## config.mk

```make
export PLATFORM = ihp-sg13g2
export DESIGN_NAME = fila_cmd_front
export DESIGN_NICKNAME = d
export VERILOG_FILES = /design/src/rtl/fila_cmd_front.sv
export SDC_FILE = /design/constraint.sdc
export NUM_CORES = 1
export LEC_CHECK = 0
export BUFFER_PORTS_ARGS = -buffer_cell sg13g2_buf_1
export CAP_MARGIN = 25
export CORE_MARGIN = 20
export CORE_UTILIZATION = 54
export CTS_CLUSTER_SIZE = 5
export DETAILED_ROUTE_END_ITERATION = 10
export PLACE_DENSITY_LB_ADDON = 0.1
export SYNTH_ARGS = -nofsm -noshare
export SYNTH_HDL_FRONTEND = slang
export SYNTH_SLANG_ARGS = --single-unit
```

## constraint.sdc

```tcl
create_clock -name clk_10KHz -period 1.2 [get_ports clk_10KHz]
set_input_delay 0.12 -clock clk_10KHz [delete_from_list [all_inputs] [get_ports clk_10KHz]]
set_output_delay 0.12 -clock clk_10KHz [all_outputs]
set_load 0.03 [all_outputs]
```

## src/rtl/fila_cmd_front.sv

```systemverilog
// ============================================================================
//  Module   : fila_cmd_front
//  Function : push-button command front-end for an 8-entry byte queue
//             (sync, debounce, edge detect, legality-checked strobes)
//  Revision : 1.0  initial release
// ============================================================================
`timescale 1ns/1ps
`default_nettype none

module fila_cmd_front #(
    parameter int WIDTH           = 8,
    parameter int DEPTH           = 8,
    parameter int DEBOUNCE_CYCLES = 200
) (
    input  logic             clk_10KHz,
    input  logic             reset,
    input  logic             btn_enq_raw,
    input  logic             btn_deq_raw,
    input  logic [WIDTH-1:0] sw_data,
    input  logic [7:0]       len_in,
    output logic [WIDTH-1:0] data_out,
    output logic             enqueue_out,
    output logic             dequeue_out,
    output logic             reject_out,
    output logic             full_out,
    output logic             empty_out
);

    localparam int                 C_CNT_W    = (DEBOUNCE_CYCLES > 1) ? $clog2(DEBOUNCE_CYCLES) : 1;
    localparam logic [C_CNT_W-1:0] C_CNT_LAST = C_CNT_W'(DEBOUNCE_CYCLES - 1);
    localparam logic [7:0]         C_DEPTH    = 8'(DEPTH);

    typedef enum logic [1:0] {
        S_IDLE = 2'd0,
        S_ENQ  = 2'd1,
        S_DEQ  = 2'd2,
        S_HOLD = 2'd3
    } state_t;

    // Channel 0 is enqueue, channel 1 is dequeue.
    logic [1:0] w_raw;
    logic [1:0] w_rise;

    assign w_raw = {btn_deq_raw, btn_enq_raw};

    genvar gi;
    generate
        for (gi = 0; gi < 2; gi++) begin : g_btn
            logic               r_sync1;
            logic               r_sync2;
            logic               r_level;
            logic               r_level_d;
            logic [C_CNT_W-1:0] r_cnt;

            always_ff @(posedge clk_10KHz or posedge reset) begin
                if (reset) begin
                    r_sync1   <= 1'b0;
                    r_sync2   <= 1'b0;
                    r_level   <= 1'b0;
                    r_level_d <= 1'b0;
                    r_cnt     <= '0;
                end else begin
                    r_sync1   <= w_raw[gi];
                    r_sync2   <= r_sync1;
                    r_level_d <= r_level;
                    if (r_sync2 == r_level) begin
                        r_cnt <= '0;
                    end else if (r_cnt == C_CNT_LAST) begin
                        r_level <= ~r_level;
                        r_cnt   <= '0;
                    end else begin
                        r_cnt <= r_cnt + 1'b1;
                    end
                end
            end

            assign w_rise[gi] = r_level & ~r_level_d;
        end
    endgenerate

    state_t r_state;
    state_t w_state_next;
    logic   r_pend_enq;
    logic   r_pend_deq;
    logic   w_clr_enq;
    logic   w_clr_deq;
    logic   w_reject;
    logic   w_load;
    logic   w_full;
    logic   w_empty;

    assign w_full  = (len_in >= C_DEPTH);
    assign w_empty = (len_in == 8'd0);

    always_comb begin
        w_state_next = r_state;
        w_clr_enq    = 1'b0;
        w_clr_deq    = 1'b0;
        w_reject     = 1'b0;
        w_load       = 1'b0;
        case (r_state)
            S_IDLE: begin
                if (r_pend_enq) begin
                    w_clr_enq = 1'b1;
                    if (!w_full) begin
                        w_load       = 1'b1;
                        w_state_next = S_ENQ;
                    end else begin
                        w_reject = 1'b1;
                    end
                end else if (r_pend_deq) begin
                    w_clr_deq = 1'b1;
                    if (!w_empty) begin
                        w_state_next = S_DEQ;
                    end else begin
                        w_reject = 1'b1;
                    end
                end
            end
            S_ENQ:   w_state_next = S_HOLD;
            S_DEQ:   w_state_next = S_HOLD;
            S_HOLD:  w_state_next = S_IDLE;
            default: w_state_next = S_IDLE;
        endcase
    end

    // A fresh edge arriving on the same cycle the request is consumed survives.
    always_ff @(posedge clk_10KHz or posedge reset) begin
        if (reset) begin
            r_state     <= S_IDLE;
            r_pend_enq  <= 1'b0;
            r_pend_deq  <= 1'b0;
            data_out    <= '0;
            enqueue_out <= 1'b0;
            dequeue_out <= 1'b0;
            reject_out  <= 1'b0;
            full_out    <= 1'b0;
            empty_out   <= 1'b1;
        end else begin
            r_state     <= w_state_next;
            r_pend_enq  <= (r_pend_enq & ~w_clr_enq) | w_rise[0];
            r_pend_deq  <= (r_pend_deq & ~w_clr_deq) | w_rise[1];
            if (w_load) begin
                data_out <= sw_data;
            end
            enqueue_out <= (w_state_next == S_ENQ);
            dequeue_out <= (w_state_next == S_DEQ);
            reject_out  <= w_reject;
            full_out    <= w_full;
            empty_out   <= w_empty;
        end
    end

endmodule

`default_nettype wire
```

==> results by group, run 1 <==
Run status
  • Outcome: finished, final reports clean

Global routing
  • Vias in the first global route: 1169
  • GR peak layer: Metal2
  • Metal2 Track Usage GR: 14.43%
  • Largest net degree at the start of global routing: 9
  • Grt Metal3 use: 7.018%
  • GRT Total Usage: 5.127%
  • Total congestion overflow: 0
  • Metal4 Track Usage GR: 0%
  • Global-route wire length before repair: 7128 um
  • Initial antenna violation count: 0

Setup path
  • Worst Path Arrival: 1030 ps
  • Worst path cell trace: nor4_1 > nand2_1 > mux2_1
  • Max incr delay on CP: 300 ps
  • Crit-path slowest cell: nor4_1
  • CP max FO: 7
  • Setup crit start: g_btn[0].r_cnt[3]
  • Worst R2R End: g_btn[0].r_level
  • Worst Reg-to-Reg Cells: 3
  • CP required: 1310 ps
  • Setup CP Type: reg -> reg
  • Worst R2R Start: g_btn[0].r_cnt[3]
  • Nature of the critical path startpoint: flip-flop
  • Crit path to: g_btn[0].r_level
  • FF-to-FF setup slack: 280 ps
  • Critical path endpoint category: flip-flop

Route
  • Metal2 WL: 2626 um
  • Drt drc: 0
  • DR WL Metal3: 1677 um
  • DR pass1 iterations: 4
  • Vias per std cell: 5.605
  • DR iter-0 viols: 43
  • Metal4 WL post-DR: 104 um
  • Antenna Nets Post-Route: 0
  • WL final: 4408 um
  • Total number of vias: 1093
  • Routed length per instance: 22.61 um

Cells and area
  • Area Growth Syn to Fin: 16.64%
  • Most common cell after layout, fill and taps aside: dfrbpq_1
  • Most frequent cells in the layout: dfrbpq_1, buf_1, nor2_1, nand2_1, inv_1
  • # diodes: 0
  • Share of cells above drive strength 1: 6.667%
  • Util after Layout: 66.18%
  • Nets: 210

Timing
  • Period utilisation layout: 76.57%
  • Fin. Hold Viols: 0
  • Total negative slack: 0 ps
  • Rel. slew slack: 88.22%
  • Max-slew violations: 0
  • Final min period: 918.9 ps
  • Worst-margin pin slew: 295.3 ps
  • Setup repair after global routing missed its margin: no
  • Fmax: 1088 MHz
  • Worst clock skew: 1.838 ps
  • Final setup fails: 0
  • Final hold slack: 83.77 ps
  • Pins over their fanout limit: 0

Yosys
  • Number of distinct library cells after synthesis: 20
  • Post-synth design cell area: 3032 um2
  • Most used DFF post-synth: dfrbpq_1
  • Synth warn: 1
  • Cells after synthesis: 137
  • Sequential element share of the synthesized area: 66.25%
  • Mean post-synth cell area: 22.13 um2
  • Synthesis-stage register bit count: 41
  • Syn_nets: 157

Place
  • GPL Wtd Cong: 0.5330
  • DPL Wire Length: 3348 um
  • Number of port buffers: 32

Power and ir drop
  • Comb power frac: 2.7%
  • Reg power frac: 73.7%
  • Leak: 130.1 nW
  • Clock power frac: 23.6%
  • Cell Pwr Density: 716.8 nW/um2
  • Sw frac: 14.03%
  • Internal power: 2.179 mW
  • Net switching power: 355.7 uW
  • Peak VDD IR: 0.005810 V

CTS
  • CTS tree: built
  • Clock Latency Late Sink: 220 ps
  • CTS buffer count: 9
  • Reg clk slew, reported paths: 40 ps
  • Clk buf depth: 2
  • Sink Count: 41
  • H-tree levels: 3
  • CTS root buf: buf_4
  • Post-CTS Setup Inserts: 0

Floorplan
  • Die width: 114.9 um
  • Row cnt: 19
  • Die Area: 13210 um2
  • Initial Util: 56.74%
  • Die Height: 114.9 um
  • Tapcells: 0
  • Core box area: 5343 um2
  • Ports: 33

Hold path
  • Hold path start: sw_data[5]
  • Hold depth: 2
  • Hold Crit Class: in -> reg

Run
  • Maxcap violations: 0
==> power by group through the flow <==
stage                     sequential, mW  clock (mW)  combinational (mW)
final                               1.87       0.599              0.0681
after global routing                1.87       0.674              0.0765
after CTS                           1.87       0.621              0.0690
after detailed placement            1.89           0              0.0649
after global placement              1.89           0              0.0621
after floorplan                     1.89           0              0.0327
==> area by class of cell <==
| cell class | instances | area [um2] |
|---|---|---|
| clock inverters | 7 | 38.10 |
| flip-flops and latches | 41 | 2009 |
| inverters | 5 | 27.22 |
| fillers | 261 | 1807 |
| clock buffers | 9 | 130.6 |
| multi-input cells | 90 | 981.6 |
| repair buffers | 43 | 350.2 |
==> how the worst min path moves through the flow <==
stage / to / slack [ps]
global route: data_out[2] / 70
finish: data_out[5] / 80
CTS: data_out[5] / 80
floorplan: g_btn[0].r_sync1 / 150
global placement: g_btn[0].r_sync2 / 180
detailed placement: g_btn[0].r_sync2 / 180
==> timing repair <==
item / in CTS / in global routing
hold buffers: 2 / 0
resized for setup: 0 / 0
endpoints found under the hold margin: 2 / 0
==> critical path, delay by kind of cell (launching register included) <==
| kind | cells | cell delay, ps |
|---|---|---|
| AND/OR/NAND/NOR | 2 | 430 |
| multiplexers | 1 | 150 |
| flip-flops | 1 | 230 |
==> Yosys cell counts (3+ instances only) <==
library cell	instances	area (um2)
nand4_1	4	43.55
xor2_1	8	116.1
dfrbpq_1	41	2009
inv_1	5	27.22
xnor2_1	6	87.09
and3_1	3	38.10
o21ai_1	3	27.22
a21o_1	3	38.10
a21oi_1	4	36.29
nand2_1	13	94.35
nor2_1	19	137.9
nor4_1	4	43.55
mux2_1	10	181.4
nand3_1	6	54.43
==> routing by layer <==
metal   vias to the layer above  share of wire, %
Metal1                      606                 -
Metal3                       15                38
Metal2                      472                60
Metal4                        0               2.4
Metal5                        -                 0
==> stage by stage <==
stage	total power, mW	std cells	area, um2	setup slack, ps
after CTS	2.557	195	3536	264.8
final	2.535	195	3536	281.1
after detailed placement	1.955	177	3335	157.0
after floorplan	1.921	137	3032	157.8
after global placement	1.951	177	3335	173.7
after global routing	2.616	195	3536	198.5
==> state kept, by name (all words and copies together) (netlist names) <==
register	count
g_btn.r_level_d	2
full_out	1
dequeue_out	1
empty_out	1
r_pend_deq	1
reject_out	1
g_btn.r_sync2	2
enqueue_out	1
r_pend_enq	1
g_btn.r_sync1	2
g_btn.r_cnt	16
g_btn.r_level	2
r_state	2
data_out	8
==> kinds of logic (layout without fill, tap and decap cells) <==
kind of cell           Yosys count  in the layout  share of synthesized area [%]
AO/OA/AOI/OAI                   10             10                          3.351
flip-flops                      41             41                          66.25
buffers and inverters            6             64                          1.376
multiplexers                    10             10                          5.984
XOR/XNOR                        14             14                          6.703
AND/OR/NAND/NOR                 56             56                          16.34
Power figures use the tool's default switching activity.
==> inputs of run 2 (changes only) <==
- CORE_UTILIZATION: 54 -> 49
- clock period: 1.2 -> 0.8 ns (I/O delays scaled with it)
==> results by group, run 2 (synthesis results as in run 1) <==
Setup path
  • Crit path to: g_btn[0].r_level
  • Critical path endpoint category: flip-flop
  • Worst R2R End: g_btn[0].r_level
  • Nature of the critical path startpoint: flip-flop
  • Crit-path slowest cell: dfrbpq_1
  • Max incr delay on CP: 200 ps (-100 ps)
  • FF-to-FF setup slack: 10 ps (-270 ps)
  • CP max FO: 3 (-4)
  • Worst Reg-to-Reg Cells: 5 (+2)
  • Worst Path Arrival: 900 ps (-130 ps)
  • Setup CP Type: reg -> reg
  • CP required: 910 ps (-400 ps)
  • Worst R2R Start: g_btn[0].r_cnt[6]
  • Setup crit start: g_btn[0].r_cnt[6]
  • Worst path most repeated cell: nand2_2
  • Worst path cell trace: nand2_2 > nor4_2 > buf_2 > nand2_2 > mux2_1

Cells and area
  • Top flop regs: g_btn.r_cnt: 16 flops, data_out: 8 flops
  • Area Growth Syn to Fin: 29.98%
  • Max FFs per register: 16 (unchanged)
  • # diodes: 0 (unchanged)
  • Share of cells above drive strength 1: 22.91% (+16 points)
  • Nets: 242 (+15%)
  • Util after Layout: 66.63% (+0.45 points)
  • Largest register by flop count: g_btn.r_cnt
  • Most frequent cells in the layout: buf_1, dfrbpq_1, nor2_1, dfrbpq_2, inv_1
  • Most common cell after layout, fill and taps aside: buf_1

Timing
  • Final min period: 789.4 ps (-129.5 ps)
  • Final WS setup: 10.64 ps (-270.5 ps)
  • Worst clock skew: 5.414 ps (+3.576 ps)
  • Setup repair after global routing missed its margin: yes
  • Final setup fails: 0 (unchanged)
  • Final hold slack: 46.77 ps (-37.01 ps)
  • Fin. Hold Viols: 0 (unchanged)
  • Period utilisation layout: 98.67% (+22 points)
  • Pins over their fanout limit: 0 (unchanged)
  • Rel. slew slack: 90.93% (+2.7 points)
  • Max-slew violations: 0 (unchanged)
  • Worst-margin pin slew: 227.5 ps (-67.78 ps)
  • Fmax: 1267 MHz (+16%)
  • Total negative slack: 0 ps (unchanged)

CTS
  • Sink Count: 41 (unchanged)
  • H-tree levels: 3 (unchanged)
  • CTS root buf: buf_4
  • Reg clk slew, reported paths: 50 ps (about the same)
  • CTS buffer count: 9 (unchanged)
  • Clk buf depth: 2 (unchanged)
  • Clock Latency Late Sink: 220 ps (about the same)
  • CTS tree: built

Run status
  • Outcome: finished, final reports clean

Route
  • Vias per std cell: 5.256 (-6.2%)
  • Antenna Nets Post-Route: 0 (unchanged)
  • DR iter-0 viols: 36 (-16%)
  • WL final: 4783 um (+8.5%)
  • Total number of vias: 1193 (+9.1%)
  • Routed length per instance: 21.07 um (-6.8%)
  • DR pass1 iterations: 4 (unchanged)
  • Drt drc: 0 (unchanged)

Place
  • Number of port buffers: 32 (unchanged)
  • Worst slack at placement: -103.9 ps (-260.9 ps)
  • GPL Wtd Cong: 0.5198 (-2.5%)
  • DPL Wire Length: 3505 um (+4.7%)

Floorplan
  • Core box area: 5915 um2 (+11%)
  • Die Area: 14080 um2 (+6.6%)
  • Row cnt: 20 (+1)
  • Initial Util: 51.26% (-5.5 points)
  • Ports: 33 (unchanged)
  • Die Height: 118.7 um (+3.2%)
  • Tapcells: 0 (unchanged)
  • Die width: 118.7 um (+3.2%)

Power and ir drop
  • Peak VDD IR: 0.007979 V (+37%)
  • Leak: 145.6 nW (+12%)
  • Overall Power: 3.834 mW (+51%)
  • Cell Pwr Density: 972.8 nW/um2 (+36%)

Global routing
  • Vias in the first global route: 1273 (+8.9%)
  • GRT Total Usage: 4.839% (-0.29 points)
  • Initial antenna violation count: 0 (unchanged)
  • Total congestion overflow: 0 (unchanged)
  • Global-route wire length before repair: 7452 um (+4.5%)
  • Largest net degree at the start of global routing: 9 (unchanged)

Hold path
  • Hold Crit Class: in -> reg
  • Hold depth: 2 (unchanged)

Run
  • Maxcap violations: 0 (unchanged)
[run 2: worst min-delay path by stage]
stage	startpoint	endpoint	slack, ps
floorplan	btn_enq_raw	g_btn[0].r_sync1	110
global placement	btn_enq_raw	g_btn[0].r_sync1	170
detailed placement	btn_deq_raw	g_btn[1].r_sync1	170
CTS	sw_data[3]	data_out[3]	40
global route	sw_data[5]	data_out[5]	30
finish	sw_data[5]	data_out[5]	50
[run 2: power breakdown]
group | total (mW) | internal [mW] | switching, mW
clock network | 0.895 | 0.439 | 0.456
registers | 2.80 | 2.79 | 0.0118
logic | 0.136 | 0.0654 | 0.0702
total | 3.83 | 3.30 | 0.538
[run 2: timing repair]
action                                  CTS  global route
endpoints found under the hold margin     2             0
gates resized for setup                   3            35
setup buffers                             1             5
endpoints found under the setup margin    4            18
hold buffers                              2             0
pin swaps                                 2            12
[run 2: cell type report]
| class | instances | area [um2] |
|---|---|---|
| fillers | 290 | 1974 |
| repair buffers | 75 | 685.8 |
| inverters | 5 | 29.03 |
| flip-flops and latches | 41 | 2036 |
| clock inverters | 7 | 38.10 |
| multi-input cells | 90 | 1022 |
| clock buffers | 9 | 130.6 |
[run 2: layer usage]
metal | part of all wire (%) | vias up | routed length, um | GRT usage, %
Metal5 | 0 | - | 0 | 0
Metal4 | 1.2 | 0 | 56 | 0
Metal3 | 39 | 12 | 1850 | 7.139
Metal2 | 60 | 507 | 2875 | 12.98
Metal1 | - | 674 | - | -
[run 2: per-stage QoR]
step / std cells / area, um2
6_report: 227 / 3941
5_1_grt: 227 / 3941
4_1_cts: 222 / 3767
3_5_place_dp: 203 / 3545
3_3_place_gp: 203 / 3545
2_1_floorplan: 137 / 3034
[run 2: critical path, delay by kind of cell, from the launching register on]
kind          cells  cell delay (ps)
buf+inv           1              120
mux               1              130
simple gates      3              230
flops             1              200
==> inputs of run 3 (changes only) <==
- CORE_ASPECT_RATIO: default -> 1.4
==> results by group, run 3 (synthesis results as in run 1) <==
Cells and area
  • Area Growth Syn to Fin: 27.53%
  • Largest register by flop count: g_btn.r_cnt
  • Most frequent cells in the layout: buf_1, dfrbpq_1, nor2_1, inv_1, nand2_1
  • Max FFs per register: 16 (unchanged)
  • Most common cell after layout, fill and taps aside: buf_1
  • Share of cells above drive strength 1: 17.86% (-5.1 points)
  • Top flop regs: g_btn.r_cnt: 16 flops, data_out: 8 flops
  • Nets: 239 (-1.2%)
  • # diodes: 0 (unchanged)

Setup path
  • CP required: 900 ps (about the same)
  • Worst Path Arrival: 910 ps (about the same)
  • CP max FO: 3 (unchanged)
  • Setup CP Type: reg -> reg
  • Nature of the critical path startpoint: flip-flop
  • Critical path endpoint category: flip-flop
  • FF-to-FF setup slack: -9 ps (-20 ps)

Floorplan
  • Row cnt: 23 (+15%)
  • Die width: 106.5 um (-10%)
  • Die Height: 133.1 um (+12%)
  • Die Area: 14170 um2 (+0.63%)
  • Ports: 33 (unchanged)
  • Tapcells: 0 (unchanged)
  • Core box area: 5759 um2 (-2.6%)
  • Initial Util: 52.65% (+1.4 points)

Global routing
  • Global-route wire length before repair: 7192 um (-3.5%)
  • Initial antenna violation count: 0 (unchanged)
  • Vias in the first global route: 1197 (-6.0%)
  • GRT Total Usage: 4.852% (+0.013 points)
  • Total congestion overflow: 0 (unchanged)
  • Largest net degree at the start of global routing: 9 (unchanged)

Route
  • Total number of vias: 1179 (-1.2%)
  • DR iter-0 viols: 68 (+89%)
  • Vias per std cell: 5.263 (+0.15%)
  • WL final: 4691 um (-1.9%)
  • Routed length per instance: 20.94 um (-0.61%)
  • Drt drc: 0 (unchanged)
  • Antenna Nets Post-Route: 0 (unchanged)
  • DR pass1 iterations: 4 (unchanged)

Place
  • GPL Wtd Cong: 0.4636 (-11%)
  • DPL Wire Length: 3513 um (+0.23%)
  • Worst slack at placement: -69.72 ps (+34.13 ps)
  • Number of port buffers: 32 (unchanged)

Power and ir drop
  • Leak: 140.4 nW (-3.6%)
  • Peak VDD IR: 0.004507 V (-44%)
  • Cell Pwr Density: 985.0 nW/um2 (+1.3%)

Timing
  • Rel. slew slack: 91.62% (+0.69 points)
  • Worst clock skew: 2.729 ps (-2.686 ps)
  • Max-slew violations: 0 (unchanged)
  • Final WS setup: -9.270 ps (-19.91 ps)
  • Fin. Hold Viols: 0 (unchanged)
  • Fmax: 1236 MHz (-2.5%)
  • Final min period: 809.3 ps (+19.91 ps)
  • Final hold slack: 44.26 ps (-2.508 ps)
  • Pins over their fanout limit: 0 (unchanged)
  • Setup repair after global routing missed its margin: yes
  • Worst-margin pin slew: 210.2 ps (-17.35 ps)
  • Final setup fails: 2 (+2)
  • Period utilisation layout: 101.2% (+2.5 points)

CTS
  • CTS tree: built
  • Clk buf depth: 2 (unchanged)
  • H-tree levels: 3 (unchanged)
  • Reg clk slew, reported paths: 50 ps (about the same)
  • Clock Latency Late Sink: 220 ps (about the same)
  • CTS buffer count: 9 (unchanged)
  • CTS root buf: buf_4
  • Sink Count: 41 (unchanged)

Run
  • Maxcap violations: 0 (unchanged)

Run status
  • Outcome: finished with violations
  • Failing checks: negative setup slack

Hold path
  • Hold Crit Class: in -> reg
==> run 3: cell types whose count changed in the layout (fill, tap and decap cells not counted), sizes merged <==
| cell | previous run | this run |
|---|---|---|
| buf | 82 | 79 |
==> run 3: path summary, 6_finish.rpt <==
kind / start / depth (start not counted) / endpoint
max in group asynchronous: reset / 3 / data_out[5]
max reg2reg: g_btn[1].r_cnt[1] / 4 / g_btn[1].r_cnt[3]
max: g_btn[1].r_cnt[1] / 4 / g_btn[1].r_cnt[3]
min: sw_data[4] / 2 / data_out[4]
min reg2reg: g_btn[0].r_sync1 / 0 / g_btn[0].r_sync2
min in group asynchronous: reset / 3 / g_btn[1].r_sync1
==> run 3: cell type report <==
cell class	count	area [um2]
sequential	41	2023
timing repair buffer	72	627.8
clock inverter	7	38.10
multi-input combinational	90	1018
inverter	5	29.03
fill	278	1892
clock buffer	9	130.6
==> run 3: what timing repair did <==
| action | in CTS | in global routing |
|---|---|---|
| endpoints found under the hold margin | 2 | 0 |
| setup endpoints to repair | 2 | 15 |
| gates resized for setup | 0 | 30 |
| hold buffers | 2 | 0 |
| pin swaps | 2 | 9 |
| setup buffers | 0 | 5 |
==> run 3: power breakdown <==
| group | total [mW] | switching, mW | internal (mW) |
|---|---|---|---|
| registers | 2.80 | 0.0108 | 2.79 |
| clock network | 0.890 | 0.451 | 0.439 |
| logic | 0.121 | 0.0664 | 0.0548 |
==> run 3: per-stage QoR <==
| stage | power, mW | setup TNS, ps | cell area [um2] | instances | utilization, % |
|---|---|---|---|---|---|
| 2_1_floorplan | 2.880 | 0 | 3034 | 137 | - |
| 5_1_grt | 3.943 | -253.1 | 3866 | 224 | 67.14 |
| 3_5_place_dp | 2.940 | -507.1 | 3502 | 201 | 60.81 |
| 3_3_place_gp | 2.934 | -436.7 | 3502 | 201 | 60.81 |
| 4_1_cts | 3.835 | 0 | 3703 | 219 | 64.30 |
| 6_report | 3.809 | -11.84 | 3866 | 224 | 67.14 |
==> run 3: layer usage <==
metal / GRT usage [%] / share of wire [%] / wire [um] / vias to the layer above
Metal5: 0 / 0 / 0 / -
Metal4: 0 / 2.6 / 120 / 0
Metal3: 6.446 / 37 / 1740 / 14
Metal2: 13.80 / 60 / 2830 / 499
Metal1: - / - / - / 666
==> run 3: critical path, cell delays in order (launching register included) <==
cell and delay, ps:
dfrbpq_1 190, buf_2 90, nand3_1 160, or3_1 190, a21oi_1 70
